$ cat src/rtl/vga_pkg.sv
// Shared constants and encodings for the VGA text console: screen geometry,
// ASCII control codes, FSM states and cursor commands.
package vga_pkg;

    localparam int                VGA_COLS     = 80;
    localparam int                VGA_ROWS     = 30;
    localparam logic [12:0]       VGA_BUF_BASE = 13'h1000;

    localparam int COL_W = 7;
    localparam int ROW_W = 5;
    localparam int IDX_W = 12;

    localparam logic [7:0] CH_BS    = 8'h08;
    localparam logic [7:0] CH_LF    = 8'h0A;
    localparam logic [7:0] CH_FF    = 8'h0C;
    localparam logic [7:0] CH_CR    = 8'h0D;
    localparam logic [7:0] CH_SPACE = 8'h20;

    typedef enum logic [2:0] {
        ST_IDLE,
        ST_WRITE,
        ST_SCROLL_RD,
        ST_SCROLL_WAIT,
        ST_SCROLL_WR,
        ST_SCROLL_CLR,
        ST_CLEAR
    } state_e;

    typedef enum logic [2:0] {
        CUR_NONE,
        CUR_ADVANCE,
        CUR_CR,
        CUR_NEWLINE,
        CUR_BACK,
        CUR_HOME,
        CUR_LAST_ROW
    } cursor_cmd_e;

    function automatic logic is_printable(input logic [7:0] c);
        return c >= CH_SPACE;
    endfunction

endpackage

$ cat src/rtl/vga_text_console_if.sv
// Register-bus connection between the text console (master) and vga_top (slave).
interface vga_text_console_if #(
    parameter int C_AXI_ADDR_WIDTH = 13,
    parameter int C_AXI_DATA_WIDTH = 32
);
    logic [C_AXI_DATA_WIDTH-1:0] axil_wdata_o;
    logic [3:0]                  axil_wstrb_o;
    logic [C_AXI_ADDR_WIDTH-1:0] axil_waddr_o;
    logic                        axil_wready_o;
    logic                        axil_rreq_o;
    logic [C_AXI_ADDR_WIDTH-1:0] axil_raddr_o;
    logic [C_AXI_DATA_WIDTH-1:0] axil_rdata_i;

    modport master (
        output axil_wdata_o, axil_wstrb_o, axil_waddr_o, axil_wready_o,
        output axil_rreq_o, axil_raddr_o,
        input  axil_rdata_i
    );

    modport slave (
        input  axil_wdata_o, axil_wstrb_o, axil_waddr_o, axil_wready_o,
        input  axil_rreq_o, axil_raddr_o,
        output axil_rdata_i
    );
endinterface

$ cat src/rtl/vga_console_cursor.sv
// Text cursor: row/column counters driven by one command per cycle, plus the
// linear tile index and end-of-screen flags derived from them.
module vga_console_cursor
    import vga_pkg::*;
#(
    parameter int COLS = VGA_COLS,
    parameter int ROWS = VGA_ROWS
) (
    input  logic              clk_i,
    input  logic              rst_i,
    input  cursor_cmd_e       cmd,
    output logic [COL_W-1:0]  col,
    output logic [ROW_W-1:0]  row,
    output logic [IDX_W-1:0]  tile_idx,
    output logic              last_tile,
    output logic              last_row
);

    localparam logic [COL_W-1:0] COL_MAX = COL_W'(COLS - 1);
    localparam logic [ROW_W-1:0] ROW_MAX = ROW_W'(ROWS - 1);

    always_ff @(posedge clk_i) begin
        if (rst_i) begin
            col <= '0;
            row <= '0;
        end else begin
            case (cmd)
                CUR_ADVANCE: begin
                    // Row saturates at the bottom; the console scrolls instead.
                    if (col == COL_MAX) begin
                        col <= '0;
                        if (row != ROW_MAX) row <= row + 1'b1;
                    end else begin
                        col <= col + 1'b1;
                    end
                end
                CUR_CR:      col <= '0;
                CUR_NEWLINE: begin
                    col <= '0;
                    if (row != ROW_MAX) row <= row + 1'b1;
                end
                CUR_BACK:    if (col != '0) col <= col - 1'b1;
                CUR_HOME: begin
                    col <= '0;
                    row <= '0;
                end
                CUR_LAST_ROW: begin
                    col <= '0;
                    row <= ROW_MAX;
                end
                default: ;
            endcase
        end
    end

    assign tile_idx  = IDX_W'(row) * IDX_W'(COLS) + IDX_W'(col);
    assign last_row  = (row == ROW_MAX);
    assign last_tile = last_row && (col == COL_MAX);

endmodule

$ cat src/rtl/vga_text_console.sv
// Byte-stream to text-buffer writer for vga_top: cursor handling, clear screen
// and scroll-up by copying each tile one row up through the read port.
module vga_text_console
    import vga_pkg::*;
#(
    parameter int                          C_AXI_ADDR_WIDTH = 13,
    parameter int                          C_AXI_DATA_WIDTH = 32,
    parameter int                          COLS             = VGA_COLS,
    parameter int                          ROWS             = VGA_ROWS,
    parameter logic [C_AXI_ADDR_WIDTH-1:0] BUF_BASE         = VGA_BUF_BASE,
    parameter int                          RD_LAT           = 1
) (
    input  logic                 clk_i,
    input  logic                 rst_i,
    input  logic [7:0]           char_i,
    input  logic                 char_valid_i,
    output logic                 char_ready_o,
    vga_text_console_if.master   bus,
    output logic [COL_W-1:0]     cursor_col_o,
    output logic [ROW_W-1:0]     cursor_row_o,
    output logic                 busy_o
);

    localparam int AW         = C_AXI_ADDR_WIDTH;
    localparam int COPY_LAST  = COLS * (ROWS - 1) - 1;
    localparam int CLEAR_LAST = COLS * ROWS - 1;
    localparam int WAIT_W     = (RD_LAT > 2) ? $clog2(RD_LAT) : 1;
    localparam logic [AW-1:0] LAST_ROW_BASE = BUF_BASE + AW'(COLS * (ROWS - 1));

    state_e               state_q, state_d;
    logic [IDX_W-1:0]     idx_q, idx_d;
    logic [WAIT_W-1:0]    wait_q, wait_d;
    logic                 pend_q, pend_d;
    logic                 started_q;
    logic                 ready_q, ready_d;
    logic                 busy_q, busy_d;
    logic                 wready_q, wready_d;
    logic                 rreq_q, rreq_d;
    logic                 copy_q, copy_d;
    logic [AW-1:0]        waddr_q, waddr_d;
    logic [AW-1:0]        raddr_q, raddr_d;
    logic [7:0]           wbyte_q, wbyte_d;
    logic [3:0]           wstrb_q;
    logic                 start_scroll, start_copy_wr;

    cursor_cmd_e          cur_cmd;
    logic [COL_W-1:0]     cur_col;
    logic [ROW_W-1:0]     cur_row;
    logic [IDX_W-1:0]     cur_tile;
    logic                 cur_last_tile, cur_last_row;

    logic                 accept;
    logic                 unused_rdata;

    vga_console_cursor #(.COLS(COLS), .ROWS(ROWS)) u_cursor (
        .clk_i     (clk_i),
        .rst_i     (rst_i),
        .cmd       (cur_cmd),
        .col       (cur_col),
        .row       (cur_row),
        .tile_idx  (cur_tile),
        .last_tile (cur_last_tile),
        .last_row  (cur_last_row)
    );

    assign accept = char_valid_i && ready_q;

    // Bus outputs are computed for the state being entered and registered at
    // the same edge, so each strobe lines up with its state's cycle.
    always_comb begin
        // NOTE: every value written here gets a default first, so no path leaves a latch.
        state_d       = state_q;
        idx_d         = idx_q;
        wait_d        = wait_q;
        pend_d        = pend_q;
        wready_d      = 1'b0;
        rreq_d        = 1'b0;
        copy_d        = 1'b0;
        waddr_d       = waddr_q;
        raddr_d       = raddr_q;
        wbyte_d       = wbyte_q;
        cur_cmd       = CUR_NONE;
        start_scroll  = 1'b0;
        start_copy_wr = 1'b0;

        case (state_q)
            ST_IDLE: begin
                if (accept) begin
                    if (is_printable(char_i)) begin
                        cur_cmd  = CUR_ADVANCE;
                        pend_d   = cur_last_tile;
                        state_d  = ST_WRITE;
                        wready_d = 1'b1;
                        waddr_d  = BUF_BASE + AW'(cur_tile);
                        wbyte_d  = char_i;
                    end else begin
                        case (char_i)
                            CH_CR: cur_cmd = CUR_CR;
                            CH_LF: begin
                                if (cur_last_row) begin
                                    cur_cmd      = CUR_CR;
                                    start_scroll = 1'b1;
                                end else begin
                                    cur_cmd = CUR_NEWLINE;
                                end
                            end
                            CH_BS: begin
                                if (cur_col != '0) begin
                                    cur_cmd  = CUR_BACK;
                                    pend_d   = 1'b0;
                                    state_d  = ST_WRITE;
                                    wready_d = 1'b1;
                                    waddr_d  = BUF_BASE + AW'(cur_tile) - 1'b1;
                                    wbyte_d  = CH_SPACE;
                                end
                            end
                            CH_FF: begin
                                cur_cmd  = CUR_HOME;
                                state_d  = ST_CLEAR;
                                idx_d    = '0;
                                wready_d = 1'b1;
                                waddr_d  = BUF_BASE;
                                wbyte_d  = CH_SPACE;
                            end
                            default: ;
                        endcase
                    end
                end
            end

            ST_WRITE: begin
                if (pend_q) start_scroll = 1'b1;
                else        state_d      = ST_IDLE;
            end

            ST_SCROLL_RD: begin
                if (RD_LAT == 1) begin
                    start_copy_wr = 1'b1;
                end else begin
                    state_d = ST_SCROLL_WAIT;
                    wait_d  = '0;
                end
            end

            ST_SCROLL_WAIT: begin
                if (wait_q == WAIT_W'(RD_LAT - 2)) start_copy_wr = 1'b1;
                else                               wait_d        = wait_q + 1'b1;
            end

            ST_SCROLL_WR: begin
                if (idx_q == IDX_W'(COPY_LAST)) begin
                    state_d  = ST_SCROLL_CLR;
                    idx_d    = '0;
                    cur_cmd  = CUR_LAST_ROW;
                    wready_d = 1'b1;
                    waddr_d  = LAST_ROW_BASE;
                    wbyte_d  = CH_SPACE;
                end else begin
                    state_d = ST_SCROLL_RD;
                    idx_d   = idx_q + 1'b1;
                    rreq_d  = 1'b1;
                    raddr_d = BUF_BASE + AW'(COLS) + AW'(idx_q) + 1'b1;
                end
            end

            ST_SCROLL_CLR: begin
                if (idx_q == IDX_W'(COLS - 1)) begin
                    state_d = ST_IDLE;
                end else begin
                    idx_d    = idx_q + 1'b1;
                    wready_d = 1'b1;
                    waddr_d  = LAST_ROW_BASE + AW'(idx_q) + 1'b1;
                end
            end

            ST_CLEAR: begin
                if (idx_q == IDX_W'(CLEAR_LAST)) begin
                    state_d = ST_IDLE;
                end else begin
                    idx_d    = idx_q + 1'b1;
                    wready_d = 1'b1;
                    waddr_d  = BUF_BASE + AW'(idx_q) + 1'b1;
                end
            end

            default: state_d = ST_IDLE;
        endcase

        if (start_scroll) begin
            state_d = ST_SCROLL_RD;
            idx_d   = '0;
            rreq_d  = 1'b1;
            raddr_d = BUF_BASE + AW'(COLS);
        end

        if (start_copy_wr) begin
            state_d  = ST_SCROLL_WR;
            wready_d = 1'b1;
            copy_d   = 1'b1;
            waddr_d  = BUF_BASE + AW'(idx_q);
        end

        ready_d = started_q && (state_d == ST_IDLE);
        busy_d  = state_d inside {ST_SCROLL_RD, ST_SCROLL_WAIT, ST_SCROLL_WR,
                                  ST_SCROLL_CLR, ST_CLEAR};
    end

    always_ff @(posedge clk_i) begin
        if (rst_i) begin
            state_q   <= ST_IDLE;
            idx_q     <= '0;
            wait_q    <= '0;
            pend_q    <= 1'b0;
            started_q <= 1'b0;
            ready_q   <= 1'b0;
            busy_q    <= 1'b0;
            wready_q  <= 1'b0;
            rreq_q    <= 1'b0;
            copy_q    <= 1'b0;
            waddr_q   <= '0;
            raddr_q   <= '0;
            wbyte_q   <= '0;
            wstrb_q   <= '0;
        end else begin
            // NOTE: state registers use non-blocking assignment so they all update together at the edge.
            state_q   <= state_d;
            idx_q     <= idx_d;
            wait_q    <= wait_d;
            pend_q    <= pend_d;
            started_q <= 1'b1;
            ready_q   <= ready_d;
            busy_q    <= busy_d;
            wready_q  <= wready_d;
            rreq_q    <= rreq_d;
            copy_q    <= copy_d;
            waddr_q   <= waddr_d;
            raddr_q   <= raddr_d;
            wbyte_q   <= wbyte_d;
            wstrb_q   <= started_q ? 4'b0001 : 4'b0000;
        end
    end

    // Copy writes forward the read data in the cycle it arrives; that keeps a
    // tile copy at RD_LAT+1 cycles without ever overlapping read and write.
    assign bus.axil_wdata_o  = {{(C_AXI_DATA_WIDTH-8){1'b0}},
                                copy_q ? bus.axil_rdata_i[7:0] : wbyte_q};
    assign bus.axil_wstrb_o  = wstrb_q;
    assign bus.axil_waddr_o  = waddr_q;
    assign bus.axil_wready_o = wready_q;
    assign bus.axil_rreq_o   = rreq_q;
    assign bus.axil_raddr_o  = raddr_q;

    assign char_ready_o = ready_q;
    assign busy_o       = busy_q;
    assign cursor_col_o = cur_col;
    assign cursor_row_o = cur_row;

    assign unused_rdata = ^bus.axil_rdata_i[C_AXI_DATA_WIDTH-1:8];

endmodule

$ cat src/flat_wrapper.sv
// flat-port wrapper written by rule: the top's interface ports become plain ports
module vga_text_console_flat import vga_pkg::*;
#(
    parameter int                          C_AXI_ADDR_WIDTH = 13,
    parameter int                          C_AXI_DATA_WIDTH = 32,
    parameter int                          COLS             = VGA_COLS,
    parameter int                          ROWS             = VGA_ROWS,
    parameter logic [C_AXI_ADDR_WIDTH-1:0] BUF_BASE         = VGA_BUF_BASE,
    parameter int                          RD_LAT           = 1
)
  (clk_i, rst_i, char_i, char_valid_i, char_ready_o, cursor_col_o, cursor_row_o, busy_o, bus_axil_wdata_o, bus_axil_wstrb_o, bus_axil_waddr_o, bus_axil_wready_o, bus_axil_rreq_o, bus_axil_raddr_o, bus_axil_rdata_i);
  vga_text_console_if #(.C_AXI_ADDR_WIDTH(C_AXI_ADDR_WIDTH), .C_AXI_DATA_WIDTH(C_AXI_DATA_WIDTH)) bus_i ();
  input  logic clk_i;
  input  logic rst_i;
  input  logic [7:0] char_i;
  input  logic char_valid_i;
  output logic char_ready_o;
  output logic [COL_W-1:0] cursor_col_o;
  output logic [ROW_W-1:0] cursor_row_o;
  output logic busy_o;
  output wire logic [$bits(bus_i.axil_wdata_o)-1:0] bus_axil_wdata_o;
  output wire logic [$bits(bus_i.axil_wstrb_o)-1:0] bus_axil_wstrb_o;
  output wire logic [$bits(bus_i.axil_waddr_o)-1:0] bus_axil_waddr_o;
  output wire logic [$bits(bus_i.axil_wready_o)-1:0] bus_axil_wready_o;
  output wire logic [$bits(bus_i.axil_rreq_o)-1:0] bus_axil_rreq_o;
  output wire logic [$bits(bus_i.axil_raddr_o)-1:0] bus_axil_raddr_o;
  input wire logic [$bits(bus_i.axil_rdata_i)-1:0] bus_axil_rdata_i;
  assign bus_axil_wdata_o = bus_i.axil_wdata_o;
  assign bus_axil_wstrb_o = bus_i.axil_wstrb_o;
  assign bus_axil_waddr_o = bus_i.axil_waddr_o;
  assign bus_axil_wready_o = bus_i.axil_wready_o;
  assign bus_axil_rreq_o = bus_i.axil_rreq_o;
  assign bus_axil_raddr_o = bus_i.axil_raddr_o;
  assign bus_i.axil_rdata_i = bus_axil_rdata_i;
  vga_text_console #(.C_AXI_ADDR_WIDTH(C_AXI_ADDR_WIDTH), .C_AXI_DATA_WIDTH(C_AXI_DATA_WIDTH), .COLS(COLS), .ROWS(ROWS), .BUF_BASE(BUF_BASE), .RD_LAT(RD_LAT)) u_core (.clk_i(clk_i), .rst_i(rst_i), .char_i(char_i), .char_valid_i(char_valid_i), .char_ready_o(char_ready_o), .bus(bus_i), .cursor_col_o(cursor_col_o), .cursor_row_o(cursor_row_o), .busy_o(busy_o));
endmodule
$ cat config.mk
export PLATFORM = asap7
export DESIGN_NAME = vga_text_console_flat
export DESIGN_NICKNAME = d
export VERILOG_FILES = /design/src/rtl/vga_pkg.sv /design/src/rtl/vga_text_console_if.sv /design/src/rtl/vga_console_cursor.sv /design/src/rtl/vga_text_console.sv /design/src/flat_wrapper.sv
export SDC_FILE = /design/constraint.sdc
export NUM_CORES = 1
export LEC_CHECK = 0
export BUFFER_PORTS_ARGS = -buffer_cell BUFx2_ASAP7_75t_R
export CAP_MARGIN = 20
export CORE_AREA = 1 1 13 13.2
export CORNER = BC
export DETAILED_ROUTE_END_ITERATION = 10
export DIE_AREA = 0 0 14 14.2
export PLACE_DENSITY = 0.82
export SLEW_MARGIN = 20
export SYNTH_ARGS = -nofsm -noshare
export SYNTH_HDL_FRONTEND = slang
export SYNTH_SLANG_ARGS = --single-unit
export TNS_END_PERCENT = 20
$ cat constraint.sdc
# times in ps, capacitances in fF
create_clock -name clk_i -period 440 [get_ports clk_i]
set_input_delay 22 -clock clk_i [delete_from_list [all_inputs] [get_ports clk_i]]
set_output_delay 22 -clock clk_i [all_outputs]
set_load 1 [all_outputs]
$ cat asap7_excerpts/config.mk
# Some lines of asap7/config.mk
# A value set with ?= is a default, which the design's own settings replace.
export DONT_USE_CELLS          = *x1p*_ASAP7* *xp*_ASAP7*
export DONT_USE_CELLS          += SDF* ICG*
export PLACE_DENSITY ?= 0.60
export MIN_ROUTING_LAYER       ?= M2
export MIN_CLK_ROUTING_LAYER   ?= M4
export MAX_ROUTING_LAYER       ?= M7
$ cat asap7_excerpts/tech.lef
# Some lines of asap7/lef/asap7_tech_1x_201209.lef
LAYER M2
  TYPE ROUTING ;
  DIRECTION HORIZONTAL ;
  WIDTH 0.018 ;
  PITCH 0.045 0.036 ;
END M2
LAYER M3
  TYPE ROUTING ;
  DIRECTION VERTICAL ;
  PITCH 0.036 ;
  WIDTH 0.018 ;
END M3
LAYER M4
  TYPE ROUTING ;
  DIRECTION HORIZONTAL ;
  PITCH 0.048 ;
  WIDTH 0.024 ;
END M4
LAYER M5
  TYPE ROUTING ;
  DIRECTION VERTICAL ;
  PITCH 0.048 ;
  WIDTH 0.024 ;
END M5
LAYER M6
  TYPE ROUTING ;
  DIRECTION HORIZONTAL ;
  PITCH 0.064 ;
  WIDTH 0.032 ;
END M6
LAYER M7
  TYPE ROUTING ;
  DIRECTION VERTICAL ;
  PITCH 0.064 ;
  WIDTH 0.032 ;
  TYPE ROUTING ;
  DIRECTION VERTICAL ;
END M7
# Some lines of asap7/lef/asap7sc7p5t_28_R_1x_220121a.lef
SITE asap7sc7p5t
  CLASS CORE ;
  SIZE 0.054 BY 0.270 ;
END asap7sc7p5t
$ cat asap7_excerpts/setRC.tcl
# Some lines of asap7/setRC.tcl
# kohm/um and fF/um, for estimates until the routed wires are extracted.
set_layer_rc -layer M2 -resistance 4.62311E-02 -capacitance 1.84542E-01
set_layer_rc -layer M3 -resistance 3.63251E-02 -capacitance 1.53955E-01
set_layer_rc -layer M4 -resistance 2.03083E-02 -capacitance 1.89434E-01
set_layer_rc -layer M5 -resistance 1.93005E-02 -capacitance 1.71593E-01
set_layer_rc -layer M6 -resistance 1.18619E-02 -capacitance 1.76146E-01
set_layer_rc -layer M7 -resistance 1.25311E-02 -capacitance 1.47030E-01
set_wire_rc -signal -resistance 3.23151E-02 -capacitance 1.73323E-01
set_wire_rc -clock -resistance 5.13971E-02 -capacitance 1.44549E-01
$ cat asap7_excerpts/cells.lib
/* An excerpt, not the whole library; the values are those that the flow read. Cells: for some kinds
   of gate, the type with the most total area after synthesis of run 1. Some cells of the worst
   setup path after synthesis of run 1 are included. Some of that path's arcs have their delay
   table, with only the index points near the path's slews and loads. Further tables are examples,
   with their first few index points only. All files have the units and conditions of the first.
   Everything else is left out. */
/* asap7/lib/NLDM/asap7sc7p5t_AO_RVT_FF_nldm_211120.lib.gz */
library (asap7sc7p5t_AO_RVT_FF_nldm_211120) {
  delay_model : table_lookup;
  capacitive_load_unit (1,ff);
  leakage_power_unit : "1pW";
  time_unit : "1ps";
  voltage_unit : "1V";
  nom_temperature : 0;
  nom_voltage : 0.77;
  operating_conditions (PVT_0P77V_0C) {
    process : 1;
    temperature : 0;
    voltage : 0.77;
  }
  power_lut_template (power_template_7x7_x1) {
    variable_1 : input_transition_time;
    variable_2 : total_output_net_capacitance;
  }
  cell (AO21x1_ASAP7_75t_R) {
    area : 0.08748;
    leakage_power () {
      value : 82.0151;
    }
    pin (Y) {
      direction : output;
      function : "(A1 * A2) + (B)";
      max_capacitance : 46.08;
      internal_power () {
        related_pin : "B";
        when : "(!A1 * !A2)";
        rise_power (power_template_7x7_x1) {
          index_1 ("5, 10");
          index_2 ("0.72, 1.44");
          values ( \
            "0.124563, 0.130423", \
            "0.118582, 0.123404" \
          );
        }
      }
    }
    pin (A1) {
      direction : input;
      capacitance : 0.620008;
    }
    pin (A2) {
      direction : input;
      capacitance : 0.634173;
    }
    pin (B) {
      direction : input;
      capacitance : 0.634463;
    }
  }
}
/* asap7/lib/NLDM/asap7sc7p5t_INVBUF_RVT_FF_nldm_220122.lib.gz */
library (asap7sc7p5t_INVBUF_RVT_FF_nldm_211120) {
  lu_table_template (delay_template_7x7_x1) {
    variable_1 : input_net_transition;
    variable_2 : total_output_net_capacitance;
  }
  cell (BUFx2_ASAP7_75t_R) {
    area : 0.0729;
    leakage_power () {
      value : 86.9786;
    }
    pin (Y) {
      direction : output;
      function : "A";
      max_capacitance : 92.16;
      timing () {
        related_pin : "A";
        timing_sense : positive_unate;
        timing_type : combinational;
        cell_rise (delay_template_7x7_x1) {
          index_1 ("10, 20, 40, 80");
          index_2 ("5.76, 11.52");
          values ( \
            "20.7855, 28.5441", \
            "23.4934, 31.2509", \
            "27.2907, 35.1222", \
            "32.3042, 40.0777" \
          );
        }
      }
    }
    pin (A) {
      direction : input;
      capacitance : 0.577042;
    }
  }
  cell (INVx1_ASAP7_75t_R) {
    area : 0.04374;
    leakage_power () {
      value : 32.6162;
    }
    pin (Y) {
      direction : output;
      function : "!A";
      max_capacitance : 46.08;
      timing () {
        related_pin : "A";
        timing_sense : negative_unate;
        timing_type : combinational;
        cell_fall (delay_template_7x7_x1) {
          index_1 ("40, 80, 160");
          index_2 ("1.44, 2.88, 5.76");
          values ( \
            "13.0167, 18.6943, 27.2499", \
            "16.525, 24.021, 35.6269", \
            "20.6049, 30.6629, 45.8437" \
          );
        }
      }
    }
    pin (A) {
      direction : input;
      capacitance : 0.683716;
    }
  }
}
/* asap7/lib/NLDM/asap7sc7p5t_OA_RVT_FF_nldm_211120.lib.gz */
library (asap7sc7p5t_OA_RVT_FF_nldm_211120) {
  cell (OA21x2_ASAP7_75t_R) {
    area : 0.10206;
    leakage_power () {
      value : 118.393;
    }
    pin (Y) {
      direction : output;
      function : "(A1 * B) + (A2 * B)";
      max_capacitance : 92.16;
    }
    pin (A1) {
      direction : input;
      capacitance : 0.618357;
    }
    pin (A2) {
      direction : input;
      capacitance : 0.64849;
    }
    pin (B) {
      direction : input;
      capacitance : 0.636321;
    }
  }
}
/* asap7/lib/NLDM/asap7sc7p5t_SIMPLE_RVT_FF_nldm_211120.lib.gz */
library (asap7sc7p5t_SIMPLE_RVT_FF_nldm_250407) {
  lu_table_template (delay_template_7x7) {
    variable_1 : input_net_transition;
    variable_2 : total_output_net_capacitance;
  }
  cell (NAND3x1_ASAP7_75t_R) {
    area : 0.16038;
    pin (Y) {
      direction : output;
      function : "(!A) + (!B) + (!C)";
      max_capacitance : 46.08;
      timing () {
        related_pin : "A";
        timing_sense : negative_unate;
        timing_type : combinational;
        cell_rise (delay_template_7x7) {
          index_1 ("10, 20");
          index_2 ("0.72, 1.44");
          values ( \
            "8.72899, 10.8343", \
            "11.1919, 13.8669" \
          );
        }
      }
    }
    pin (A) {
      direction : input;
      capacitance : 1.42068;
    }
    pin (B) {
      direction : input;
      capacitance : 1.38196;
    }
    pin (C) {
      direction : input;
      capacitance : 1.33341;
    }
  }
}
/* asap7/lib/NLDM/asap7sc7p5t_SEQ_RVT_FF_nldm_220123.lib */
library (asap7sc7p5t_SEQ_RVT_FF_nldm_220123) {
  lu_table_template (delay_template_7x7) {
    variable_1 : input_net_transition;
    variable_2 : total_output_net_capacitance;
  }
  power_lut_template (passive_power_template_7x1) {
    variable_1 : input_transition_time;
  }
  cell (DFFHQNx1_ASAP7_75t_R) {
    area : 0.2916;
    leakage_power () {
      value : 150.698;
    }
    pin (QN) {
      direction : output;
      function : "IQN";
      max_capacitance : 46.08;
      timing () {
        related_pin : "CLK";
        timing_sense : non_unate;
        timing_type : rising_edge;
        cell_rise (delay_template_7x7) {
          index_1 ("5, 10");
          index_2 ("0.72, 1.44, 2.88");
          values ( \
            "33.7549, 37.0862, 42.5329", \
            "35.3278, 38.6193, 44.0722" \
          );
        }
      }
    }
    pin (CLK) {
      direction : input;
      capacitance : 0.52201;
      internal_power () {
        when : "(!D * !QN)";
        fall_power (passive_power_template_7x1) {
          index_1 ("5, 10, 20");
          values ( \
            "0.729938, 0.724046, 0.718802" \
          );
        }
      }
    }
    pin (D) {
      direction : input;
      capacitance : 0.62135;
    }
    ff (IQN,IQNN) {
      clocked_on : "CLK";
      next_state : "!D";
    }
  }
}
Cells and area after synthesis of run 1, for the excerpt's cell types
- cells by type (cell ; number ; area of all instances (um2)):
    DFFHQNx1 ; 70 ; 20.412
    AO21x1 ; 63 ; 5.511
    BUFx2 ; 54 ; 3.937
    OA21x2 ; 38 ; 3.878
    INVx1 ; 77 ; 3.368
    NAND3x1 ; 4 ; 0.642
    types not in the excerpt (43) ; 375 ; 42.457
    all cells ; 681 ; 80.205

Slew, load and delay along the worst setup path after synthesis of run 1
Ideal clock, no wire load.
- kind: flip-flop to flip-flop
- launch clock arrival: 0.0 ps
- arc by arc (cell ; timing arc ; edges ; input transition (ps) ; load (fF) ; cell delay (ps)):
    DFFHQNx1 ; CLK->QN ; rise->rise ; 0.0 ; 2.82 ; 40.8
    BUFx2 ; A->Y ; rise->rise ; 25.5 ; 6.89 ; 26.1
    XOR2x2 ; B->Y ; rise->rise ; 23.6 ; 3.34 ; 32.5
    NAND2x1 ; A->Y ; rise->fall ; 14.7 ; 2.24 ; 10.6
    FAx1 ; B->SN ; fall->fall ; 16.3 ; 3.07 ; 58.7
    OA221x2 ; C->Y ; fall->fall ; 48.9 ; 3.44 ; 33.8
    AND2x2 ; B->Y ; fall->fall ; 15.0 ; 2.27 ; 18.5
    FAx1 ; CI->SN ; fall->rise ; 9.3 ; 2.56 ; 48.9
    INVx1 ; A->Y ; rise->fall ; 57.5 ; 1.61 ; 15.3
    OA31x2 ; A1->Y ; fall->fall ; 19.7 ; 0.52 ; 18.1
    OR5x1 ; D->Y ; fall->fall ; 7.8 ; 1.42 ; 34.6
    NAND3x1 ; A->Y ; fall->rise ; 15.2 ; 0.62 ; 9.7
- data arrival time: 347.6 ps
- data required time: 426.0 ps
- slack: 78.3 ps

==> impl_metrics.py, run 1 <==
metrics = {
    "status": {
        "status": "completed",
    },
    "sta": {
        "grt_setup_unrepaired": "false",
        "max_freq_mhz": 2550,
        "timing.hold.ws_ps": 1.92,
        "setup_tns_ps": 0,
        "post-route-period-util_pct": 89.0,
        "slew_headroom_pct": 62.2,
        "finalHoldViolCount": 0,
        "post-route-min-period_ps": 392,
        "finClkSkew_ps": 4.03,
        "final_max_slew_viol_count": 0,
        "tightest_slew_ps": 121,
        "setup_viol": 0,
    },
    "clock_tree": {
        "worstSkewPairLatency_ps": 49,
        "htree_levels": 3,
        "clock_path_buffers": 2,
        "cts_tree": "built",
        "clockRootBuffer": "BUFx4",
        "clk_pin_slew_ps": 18,
        "post-cts-setup-buffers": 0,
        "cts_buffers": 9,
        "cts_resized": 0,
        "postCtsHoldBufs": 1,
        "cts_num_sinks": 70,
    },
    "die": {
        "fp.coreArea_um2": 142,
        "fp-row-count": 44,
        "die_w_um": 14,
        "io_pins": 121,
        "die_area_um2": 199,
        "start_util_pct": 56.6,
        "die_y_um": 14.2,
    },
    "place": {
        "dp_hpwl_um": 1320,
        "portBuffers": 69,
        "place_area_um2": 83.0,
        "gp_congestion": 0.589,
    },
    "power_and_ir_drop": {
        "sw_frac_of_total_pct": 25.8,
        "pwr-share-seq_pct": 49.7,
        "power_frac_clock_pct": 37.3,
        "report.power.total_w": 0.000500,
        "ir_drop_uv": 1810,
        "leakagePower_nw": 57.9,
        "power.switching_w": 0.000129,
        "comb_power_share_pct": 13.0,
        "p_per_area_nw_per_um2": 5890,
        "p_int_w": 0.000371,
    },
    "drt": {
        "remaining_drc_errors": 0,
        "route.vias.total": 6409,
        "dr.pass1.iters": 4,
        "viasPerCell": 7.88,
        "wire_per_inst_um": 2.14,
        "wl_um": 1740,
        "drtIter0Drc": 192,
        "drtAntennaViolNets": 0,
    },
    "layout": {
        "layout.nets": 767,
        "antennaDiodeCount": 0,
        "fin_util_pct": 59.9,
        "synthToLayoutAreaGrowth_pct": 5.93,
        "drive_above_1_share_pct": 33.1,
        "fillers": 750,
        "final_area_um2": 85.0,
    },
    "worst_setup_path": {
        "cp_slowest_cell": "DFFHQNx1",
        "worst-path-stages": 10,
        "ff2ff_setup_slack_ps": 48,
        "startpoint": "u_core.u_cursor.row[1]$_SDFFE_PP0P_",
        "critPathMaxFanout": 11,
        "crit_top_cell": "FAx1",
        "crit_required_ps": 477,
        "r2r_start": "u_core.u_cursor.row[1]$_SDFFE_PP0P_",
        "cp_num_buf_inv": 1,
        "crit-reg2reg-capture": "u_core.bus.axil_waddr_o[11]$_SDFFE_PP0P_",
        "cp-end-kind": "register",
        "critPathTopFamily": "adder cells",
        "path_cells": "XOR2x2, NAND2x1, FAx1, OA221x2, AND2x2, FAx1, INVx1, OA31x2, OR5x1, NAND3x1",
        "critPathLaunchType": "register",
        "rr_worst_depth": 10,
        "endpoint": "u_core.bus.axil_waddr_o[11]$_SDFFE_PP0P_",
        "cpPeakStageDelay_ps": 68,
        "critPathArrivalTime_ps": 429,
        "crit_type": "reg -> reg",
    },
    "logic_synthesis": {
        "synth_area_per_cell_um2": 0.118,
        "synth_cell_types": 49,
        "yosysSeqAreaShare_pct": 25.4,
        "syn_area_um2": 80.2,
        "synth_cells": 681,
        "ys_seq_elements": 70,
        "yosys_warnings": 1,
        "ys.flop_type": "DFFHQNx1",
        "ys_async_sr_fraction_pct": 0,
    },
    "run": {
        "cap_violations": 0,
    },
    "global_routing": {
        "grt_usage_pct": 10.7,
        "grt_pass1_wl_um": 2730,
        "grt_pass1_vias": 5790,
        "grt_overflow": 0,
        "grt_max_degree": 24,
    },
    "hold_path": {
        "hp-class": "in -> reg",
    },
}
per-layer routing:
metal	global-route usage (%)	vias up	wire length [µm]
M2	22.8	3351	576
M3	22.2	547	861
M4	2.85	92	214
M1	-	2419	-
M6	0	0	0
M7	0	-	0
M5	4.03	0	85
placed cells by master (no fill, tap or decap), types with 3 or more instances in the layout:
master    instances
OA211x2          20
NOR3x1            3
AO32x1           12
AND5x1           10
INVx1            77
OR3x1            18
TIELOx1          27
OR5x1             9
BUFx2            72
XOR2x2            9
OR2x2            22
AND3x1           33
OR4x1            11
OAI22x1           5
AO21x1           63
AO21x2            3
AND4x1           14
AOI211x1          4
AND2x2           22
NAND3x1           4
AOI21x1          13
NOR2x1           34
OR2x4             3
DFFHQNx1         70
OA21x2           38
XNOR2x2          20
OAI21x1          19
AO221x1          17
NAND2x1          34
FAx1              4
BUFx4             9
worst min-delay path by stage:
stage	startpoint	endpoint	cells after the start
after floorplan	u_core.started_q$_DFF_P_	u_core.bus.axil_wstrb_o[0]$_SDFF_PP0_	1
after global placement	u_core.started_q$_DFF_P_	u_core.bus.axil_wstrb_o[0]$_SDFF_PP0_	1
after detailed placement	u_core.started_q$_DFF_P_	u_core.bus.axil_wstrb_o[0]$_SDFF_PP0_	1
after CTS	char_i[6]	u_core.wbyte_q[6]$_SDFFE_PP0P_	3
after global routing	char_i[4]	u_core.wbyte_q[4]$_SDFFE_PP0P_	3
final	char_i[6]	u_core.wbyte_q[6]$_SDFFE_PP0P_	3
layout make-up:
| type | count | area (µm²) | share of cell area (%) |
|---|---|---|---|
| Tap cell | 88 | 2.57 | 3.02 |
| Sequential cell | 70 | 20.4 | 24.0 |
| Tie cell | 27 | 1.18 | 1.39 |
| Inverter | 78 | 3.43 | 4.03 |
| Multi-Input combinational cell | 462 | 50.2 | 59.1 |
| Timing Repair Buffer | 72 | 5.28 | 6.21 |
| Clock inverter | 1 | 0.102 | 0.120 |
| Clock buffer | 15 | 1.76 | 2.08 |
synthesized netlist by cell type (12+ instances only):
master | count | area share, %
AO221x1 | 17 | 3.1
BUFx6f | 12 | 2.2
AO21x1 | 63 | 6.9
OA211x2 | 20 | 2.9
AND3x1 | 33 | 3.6
OAI21x1 | 19 | 2.8
NOR2x1 | 34 | 3.7
INVx1 | 77 | 4.2
BUFx2 | 54 | 4.9
OR3x1 | 18 | 2.0
DFFHQNx1 | 70 | 25
NAND2x1 | 34 | 3.7
AND4x1 | 14 | 1.8
OA21x2 | 38 | 4.8
AOI21x1 | 13 | 1.9
XNOR2x2 | 20 | 4.0
AND2x2 | 22 | 2.4
AO32x1 | 12 | 1.7
OR2x2 | 22 | 2.4
power groups by stage:
| stage | sequential (W) | clock (W) | combinational (W) |
|---|---|---|---|
| CTS | 0.000249 | 0.000187 | 0.0000647 |
| finish | 0.000248 | 0.000186 | 0.0000652 |
| global route | 0.000248 | 0.000194 | 0.0000680 |
| global placement | 0.000257 | 0 | 0.0000636 |
| detailed placement | 0.000257 | 0 | 0.0000643 |
| floorplan | 0.000255 | 0 | 0.0000579 |
worst reg2reg max path, stage by stage (launching register included):
cell      delay, ps
DFFHQNx1         68
XOR2x2           43
NAND2x1          12
FAx1             64
OA221x2          40
AND2x2           20
FAx1             53
INVx1            17
OA31x2           19
OR5x1            35
NAND3x1          10
sequential cells by signal, summed over array words and instances, names as in the netlist:
register                  count
u_core.bus.axil_raddr_o      13
u_core.bus.axil_rreq_o        1
u_core.bus.axil_waddr_o      13
u_core.bus.axil_wready_o      1
u_core.bus.axil_wstrb_o       1
u_core.busy_o                 1
u_core.char_ready_o           1
u_core.copy_q                 1
u_core.idx_q                 12
u_core.pend_q                 1
u_core.started_q              1
u_core.state_q                3
u_core.u_cursor.col           7
u_core.u_cursor.row           5
u_core.wait_q                 1
u_core.wbyte_q                8
cells by family after synthesis:
kind of cell               synth area share, %
and+or+nand+nor                           27.0
AOI/OAI and AO/OA                         28.8
buffers and inverters                     11.9
DFF                                       25.4
xor gates and xnor gates                  5.80
adders and majority gates                 1.02
other                                   0.0545
per-stage QoR:
step / setup WS, ps / instances
2_1_floorplan: 78.3 / 707
3_3_place_gp: 62.4 / 796
3_5_place_dp: 50.4 / 796
4_1_cts: 48.2 / 813
5_1_grt: 31.0 / 813
6_report: 48.2 / 813
Power figures use the tool's default switching activity.
==> run 2, diff against run 1 <==
--- a/config.mk
+++ b/config.mk
@@ -5,13 +5,15 @@
 export SDC_FILE = /design/constraint.sdc
 export NUM_CORES = 1
 export LEC_CHECK = 0
+export ABC_CLOCK_PERIOD_IN_PS = 440
 export BUFFER_PORTS_ARGS = -buffer_cell BUFx2_ASAP7_75t_R
 export CAP_MARGIN = 20
-export CORE_AREA = 1 1 13 13.2
+export CORE_AREA = 0.8 0.8 12.7 12.9
 export CORNER = BC
+export CTS_BUF_LIST = BUFx8_ASAP7_75t_R
 export DETAILED_ROUTE_END_ITERATION = 10
-export DIE_AREA = 0 0 14 14.2
-export PLACE_DENSITY = 0.82
+export DIE_AREA = 0 0 13.5 13.7
+export PLACE_DENSITY = 0.83
 export SLEW_MARGIN = 20
 export SYNTH_ARGS = -nofsm -noshare
 export SYNTH_HDL_FRONTEND = slang
==> run 2 against run 1 <==
Against the previous run:
- clock skew is 1.5 ps lower
- sequential share of layout area decreased by 0.058 points
- highest routed layer unchanged
- wire length shrank 3.5%
- cell count unchanged
- first-iteration DRC count fell by 16%
- hold slack better by 7.4 ps
==> impl_metrics.py, run 2 (same netlist as run 1, synthesis figures left out) <==
metrics = {
    "power_and_ir_drop": {
        "pwr-share-seq_pct": 48.8,
        "p_per_area_nw_per_um2": 6010,
        "power_frac_clock_pct": 38.5,
        "leakagePower_nw": 58.2,
        "power.switching_w": 0.000138,
        "ir_drop_uv": 1950,
        "p_int_w": 0.000374,
        "sw_frac_of_total_pct": 26.9,
        "comb_power_share_pct": 12.7,
    },
    "clock_tree": {
        "postCtsHoldBufs": 0,
        "cts_tree": "built",
        "post-cts-setup-buffers": 0,
        "clk_pin_slew_ps": 12,
        "cts_num_sinks": 70,
        "clockRootBuffer": "BUFx8",
        "worstSkewPairLatency_ps": 42,
        "clock_path_buffers": 2,
        "cts_buffers": 9,
        "cts_resized": 0,
        "htree_levels": 3,
    },
    "die": {
        "fp.coreArea_um2": 141,
        "die_y_um": 13.7,
        "die_w_um": 13.5,
        "start_util_pct": 56.8,
        "fp-row-count": 44,
        "io_pins": 121,
        "die_area_um2": 185,
    },
    "drt": {
        "drtIter0Drc": 162,
        "route.vias.total": 6324,
        "wire_per_inst_um": 2.06,
        "dr.pass1.iters": 4,
        "drtAntennaViolNets": 0,
        "wl_um": 1680,
        "viasPerCell": 7.78,
        "remaining_drc_errors": 0,
    },
    "sta": {
        "grt_setup_unrepaired": "false",
        "finClkSkew_ps": 2.56,
        "finalHoldViolCount": 0,
        "setup_tns_ps": 0,
        "setup_viol": 0,
        "final_max_slew_viol_count": 0,
        "max_freq_mhz": 2680,
        "fin_ws_ps": 67.5,
        "post-route-period-util_pct": 84.7,
        "post-route-min-period_ps": 373,
        "slew_headroom_pct": 63.1,
        "tightest_slew_ps": 118,
    },
    "worst_setup_path": {
        "crit_type": "reg -> reg",
        "crit-reg2reg-capture": "u_core.bus.axil_waddr_o[11]$_SDFFE_PP0P_",
        "rr_worst_depth": 10,
        "ff2ff_setup_slack_ps": 67,
        "r2r_start": "u_core.u_cursor.row[3]$_SDFFE_PP0P_",
        "critPathArrivalTime_ps": 404,
        "crit_required_ps": 471,
        "critPathMaxFanout": 8,
        "cp-end-kind": "register",
        "critPathLaunchType": "register",
    },
    "layout": {
        "layout.nets": 767,
        "antennaDiodeCount": 0,
        "final_common_cell": "INVx1",
        "drive_above_1_share_pct": 33.1,
        "layout_common_cells": "77 x INVx1, 70 x DFFHQNx1, 69 x BUFx2",
        "synthToLayoutAreaGrowth_pct": 6.18,
    },
    "global_routing": {
        "grt_max_degree": 24,
        "grt_overflow": 0,
        "grt_pass1_vias": 5820,
        "grt_usage_pct": 11.3,
        "grt_pass1_wl_um": 2710,
    },
    "place": {
        "portBuffers": 69,
        "pre_cts_ws_ps": 67.5,
        "dp_hpwl_um": 1270,
        "gp_congestion": 0.609,
    },
    "hold_path": {
        "hp-class": "in -> reg",
        "hold_path_end": "u_core.wbyte_q[0]$_SDFFE_PP0P_",
        "min_from": "char_i[0]",
        "hold_depth": 3,
    },
    "status": {
        "status": "completed",
    },
    "run": {
        "cap_violations": 0,
    },
}
run 2: stage by stage:
stage | util, % | instances | hold slack, ps | power (W) | cell area, µm²
2_1_floorplan | - | 707 | 34.4 | 0.000313 | 81.3
3_3_place_gp | 58.9 | 797 | 34.7 | 0.000321 | 83.1
3_5_place_dp | 58.9 | 797 | 35.1 | 0.000321 | 83.1
4_1_cts | 60.3 | 813 | 8.62 | 0.000512 | 85.2
5_1_grt | 60.3 | 813 | 7.81 | 0.000523 | 85.2
6_report | 60.3 | 813 | 9.30 | 0.000511 | 85.2
run 2: routing by layer:
layer,vias up,GRT usage [%],routed length [µm]
M1,2419,-,-
M2,3354,24.7,569
M3,458,22.9,848
M4,93,2.91,195
M5,0,4.20,64
M6,0,0,0
M7,-,0,0
run 2: how the worst max path moves through the flow:
| stage | startpoint | end | slack [ps] |
|---|---|---|---|
| 3_5_place_dp | u_core.u_cursor.row[3]$_SDFFE_PP0P_ | u_core.bus.axil_waddr_o[10]$_SDFFE_PP0P_ | 68 |
| 5_1_grt | u_core.u_cursor.row[3]$_SDFFE_PP0P_ | u_core.bus.axil_waddr_o[11]$_SDFFE_PP0P_ | 53 |
| 6_report | u_core.u_cursor.row[3]$_SDFFE_PP0P_ | u_core.bus.axil_waddr_o[11]$_SDFFE_PP0P_ | 67 |
| 2_1_floorplan | u_core.u_cursor.row[1]$_SDFFE_PP0P_ | u_core.bus.axil_waddr_o[11]$_SDFFE_PP0P_ | 78 |
| 3_3_place_gp | u_core.u_cursor.row[3]$_SDFFE_PP0P_ | u_core.bus.axil_waddr_o[10]$_SDFFE_PP0P_ | 74 |
| 4_1_cts | u_core.u_cursor.row[3]$_SDFFE_PP0P_ | u_core.bus.axil_waddr_o[11]$_SDFFE_PP0P_ | 66 |
run 2: worst max-delay path, stage by stage, from the launching register on:
cell      delay [ps]
DFFHQNx1          56
XOR2x2            34
NAND2x1           16
FAx1              64
OA221x2           39
AND2x2            19
FAx1              52
INVx1             16
OA31x2            19
OR5x1             35
NAND3x1           10
run 2: cell type report:
type                            count  area [µm²]
Clock buffer                        9        1.57
Clock inverter                      7       0.481
Fill cell                         779        56.0
Inverter                           78        3.43
Multi-Input combinational cell    462        50.2
Sequential cell                    70        20.4
Tap cell                           88        2.57
Tie cell                           27        1.18
Timing Repair Buffer               72        5.29
run 2: power groups by stage:
stage                     clock (W)  sequential [W]  combinational, W
after global placement            0        0.000257         0.0000637
after detailed placement          0        0.000257         0.0000643
after global routing       0.000205        0.000250         0.0000680
final                      0.000197        0.000250         0.0000649
after CTS                  0.000197        0.000250         0.0000646
after floorplan                   0        0.000255         0.0000579
==> run 3, diff against run 2 <==
--- a/config.mk
+++ b/config.mk
@@ -5,15 +5,15 @@
 export SDC_FILE = /design/constraint.sdc
 export NUM_CORES = 1
 export LEC_CHECK = 0
-export ABC_CLOCK_PERIOD_IN_PS = 440
+export ABC_CLOCK_PERIOD_IN_PS = 300
 export BUFFER_PORTS_ARGS = -buffer_cell BUFx2_ASAP7_75t_R
 export CAP_MARGIN = 20
-export CORE_AREA = 0.8 0.8 12.7 12.9
+export CORE_AREA = 0.8 0.8 13.4 13.6
 export CORNER = BC
 export CTS_BUF_LIST = BUFx8_ASAP7_75t_R
 export DETAILED_ROUTE_END_ITERATION = 10
-export DIE_AREA = 0 0 13.5 13.7
-export PLACE_DENSITY = 0.83
+export DIE_AREA = 0 0 14.2 14.4
+export PLACE_DENSITY = 0.78
 export SLEW_MARGIN = 20
 export SYNTH_ARGS = -nofsm -noshare
 export SYNTH_HDL_FRONTEND = slang
==> constraint.sdc (replaced) <==
# times in ps, capacitances in fF
create_clock -name clk_i -period 300 [get_ports clk_i]
set_input_delay 15 -clock clk_i [delete_from_list [all_inputs] [get_ports clk_i]]
set_output_delay 15 -clock clk_i [all_outputs]
set_load 1 [all_outputs]
==> run 3 against run 2 <==
Against the previous run:
- die area up 11%
- sequential cell count unchanged
- register-to-register slack worse by 66 ps
- clock power up 48%
- worst setup slack worse by 66 ps
- power up 48%
- global-route usage down 0.48 points
- sequential power up 46%
- clock skew up 0.45 ps
- cell count up 5.7%
==> impl_metrics.py, run 3 (same netlist as run 1, synthesis figures left out) <==
metrics = {
    "status": {
        "status": "completed",
    },
    "power_and_ir_drop": {
        "pwr-share-seq_pct": 48.1,
        "leakagePower_nw": 63.8,
        "p_per_area_nw_per_um2": 8520,
        "comb_power_share_pct": 13.5,
        "power_frac_clock_pct": 38.4,
        "sw_frac_of_total_pct": 25.7,
        "p_int_w": 0.000564,
        "report.power.total_w": 0.000758,
        "power.switching_w": 0.000195,
        "ir_drop_uv": 2830,
    },
    "clock_tree": {
        "clk_pin_slew_ps": 12,
        "worstSkewPairLatency_ps": 42,
        "cts_buffers": 9,
        "htree_levels": 3,
        "cts_tree": "built",
        "clockRootBuffer": "BUFx8",
        "cts_num_sinks": 70,
        "clock_path_buffers": 2,
        "cts_resized": 0,
    },
    "layout": {
        "drive_above_1_share_pct": 36.6,
        "final_common_cell": "INVx1",
        "final_area_um2": 89.0,
        "synthToLayoutAreaGrowth_pct": 11.0,
        "layout_common_cells": "77 x INVx1, 70 x BUFx2, 70 x DFFHQNx1",
        "instances_no_fill": 859,
        "fillers": 841,
        "antennaDiodeCount": 0,
        "layout.nets": 809,
    },
    "die": {
        "die_area_um2": 204,
        "io_pins": 121,
        "fp-row-count": 47,
        "fp.coreArea_um2": 160,
        "die_y_um": 14.4,
        "die_w_um": 14.2,
        "start_util_pct": 50.2,
    },
    "drt": {
        "route.vias.total": 6443,
        "dr.pass1.iters": 4,
        "wire_per_inst_um": 2.06,
        "remaining_drc_errors": 0,
        "drtIter0Drc": 181,
        "wl_um": 1770,
        "drtAntennaViolNets": 0,
        "viasPerCell": 7.50,
    },
    "global_routing": {
        "grt_pass1_wl_um": 2820,
        "grt_max_degree": 23,
        "grt_overflow": 0,
        "grt_pass1_vias": 6034,
        "grt_usage_pct": 10.8,
    },
    "hold_path": {
        "min_from": "char_i[4]",
        "hp-class": "in -> reg",
    },
    "worst_setup_path": {
        "cp_num_buf_inv": 2,
        "crit_type": "reg -> reg",
        "startpoint": "u_core.u_cursor.row[0]$_SDFFE_PP0P_",
        "path_cells": "OR2x2, FAx1, BUFx3, AO31x2, OA221x2, AND2x4, FAx1, BUFx3, AND4x1, OR5x1, NAND3x1",
        "critPathTopFamily": "simple AND/OR/NAND/NOR gates",
        "crit_required_ps": 332,
        "r2r_start": "u_core.u_cursor.row[0]$_SDFFE_PP0P_",
        "critPathMaxFanout": 4,
        "cp-end-kind": "register",
        "critPathLaunchType": "register",
        "cp_slowest_cell": "DFFHQNx1",
        "cpPeakStageDelay_ps": 46,
        "critPathArrivalTime_ps": 330,
    },
    "place": {
        "gp_congestion": 0.597,
        "dp_hpwl_um": 1390,
        "portBuffers": 69,
        "place_area_um2": 86.7,
        "placed_cells": 841,
    },
    "sta": {
        "grt_setup_unrepaired": "true",
        "setup_viol": 0,
        "post-route-period-util_pct": 99.4,
        "finClkSkew_ps": 3.01,
        "post-route-min-period_ps": 298,
        "setup_tns_ps": 0,
        "finalHoldViolCount": 0,
        "timing.hold.ws_ps": 1.89,
        "max_freq_mhz": 3350,
        "slew_headroom_pct": 62.9,
        "tightest_slew_ps": 119,
        "final_max_slew_viol_count": 0,
    },
    "run": {
        "cap_violations": 0,
    },
}
-- run 3: cell count changes in the layout (fill, tap and decap cells not counted) --
cell | previous run | this run
INVx4 | 1 | 0
BUFx2 | 69 | 70
BUFx8 | 9 | 10
AND2x2 | 22 | 21
INVx2 | 4 | 3
BUFx3 | 3 | 44
INVx5 | 0 | 1
AND2x4 | 1 | 2
INVx3 | 3 | 1
-- run 3: power by group through the flow --
stage	logic (W)	clock network (W)	registers [W]
floorplan	0.0000849	0	0.000375
global placement	0.0000996	0	0.000375
detailed placement	0.000101	0	0.000375
CTS	0.000101	0.000294	0.000365
global route	0.000107	0.000306	0.000364
finish	0.000103	0.000291	0.000364
-- run 3: per-layer routing --
metal	global-route usage (%)	wire, µm	up-vias
M7	0	0	-
M3	23.1	930	492
M6	0	0	0
M2	22.6	582	3362
M4	2.86	194	88
M1	-	-	2501
M5	3.61	65	0
-- run 3: what timing repair did --
item,4_1_cts,5_1_grt
endpoints found under the setup margin,2,4
hold buffers,0,1
endpoints found under the hold margin,0,1
cloned,0,0
setup buffers,1,2
pin swaps,1,7
-- run 3: worst register-to-register path: cells and delay by family, from the launching register on --
family	cells	stage delay (ps)
AND/OR/NAND/NOR	5	93
adder cells (fa/ha/maj)	2	62
AO/OA/AOI/OAI	2	46
buffers and inverters	2	42
flip-flops	1	46
-- run 3: worst paths after layout --
path | to | slack, ps | cells past startpoint
worst max-delay path | u_core.bus.axil_waddr_o[11]$_SDFFE_PP0P_ | 2 | 11
worst min-delay path | u_core.wbyte_q[4]$_SDFFE_PP0P_ | 2 | 3
worst max register to register | u_core.bus.axil_waddr_o[11]$_SDFFE_PP0P_ | 2 | 11
worst min register to register | u_core.bus.axil_wstrb_o[0]$_SDFF_PP0_ | 34 | 1
-- run 3: metrics by stage --
stage                     worst slack [ps]  util [%]
after floorplan                      -53.1         -
after global placement               -8.07      54.3
after detailed placement             -14.9      54.3
after CTS                             2.54      55.6
after global routing                 -6.49      55.8
final                                 1.87      55.8
-- run 3: cell type report --
type	count	area, µm²	area share (%)
clock buffers	10	1.75	1.96
clock inverters	4	0.292	0.327
inverters	78	3.43	3.85
multi-input cells	462	50.3	56.5
flip-flops and latches	70	20.4	22.9
well taps	94	2.74	3.08
tie cells	27	1.18	1.33
repair buffers	114	8.95	10.1
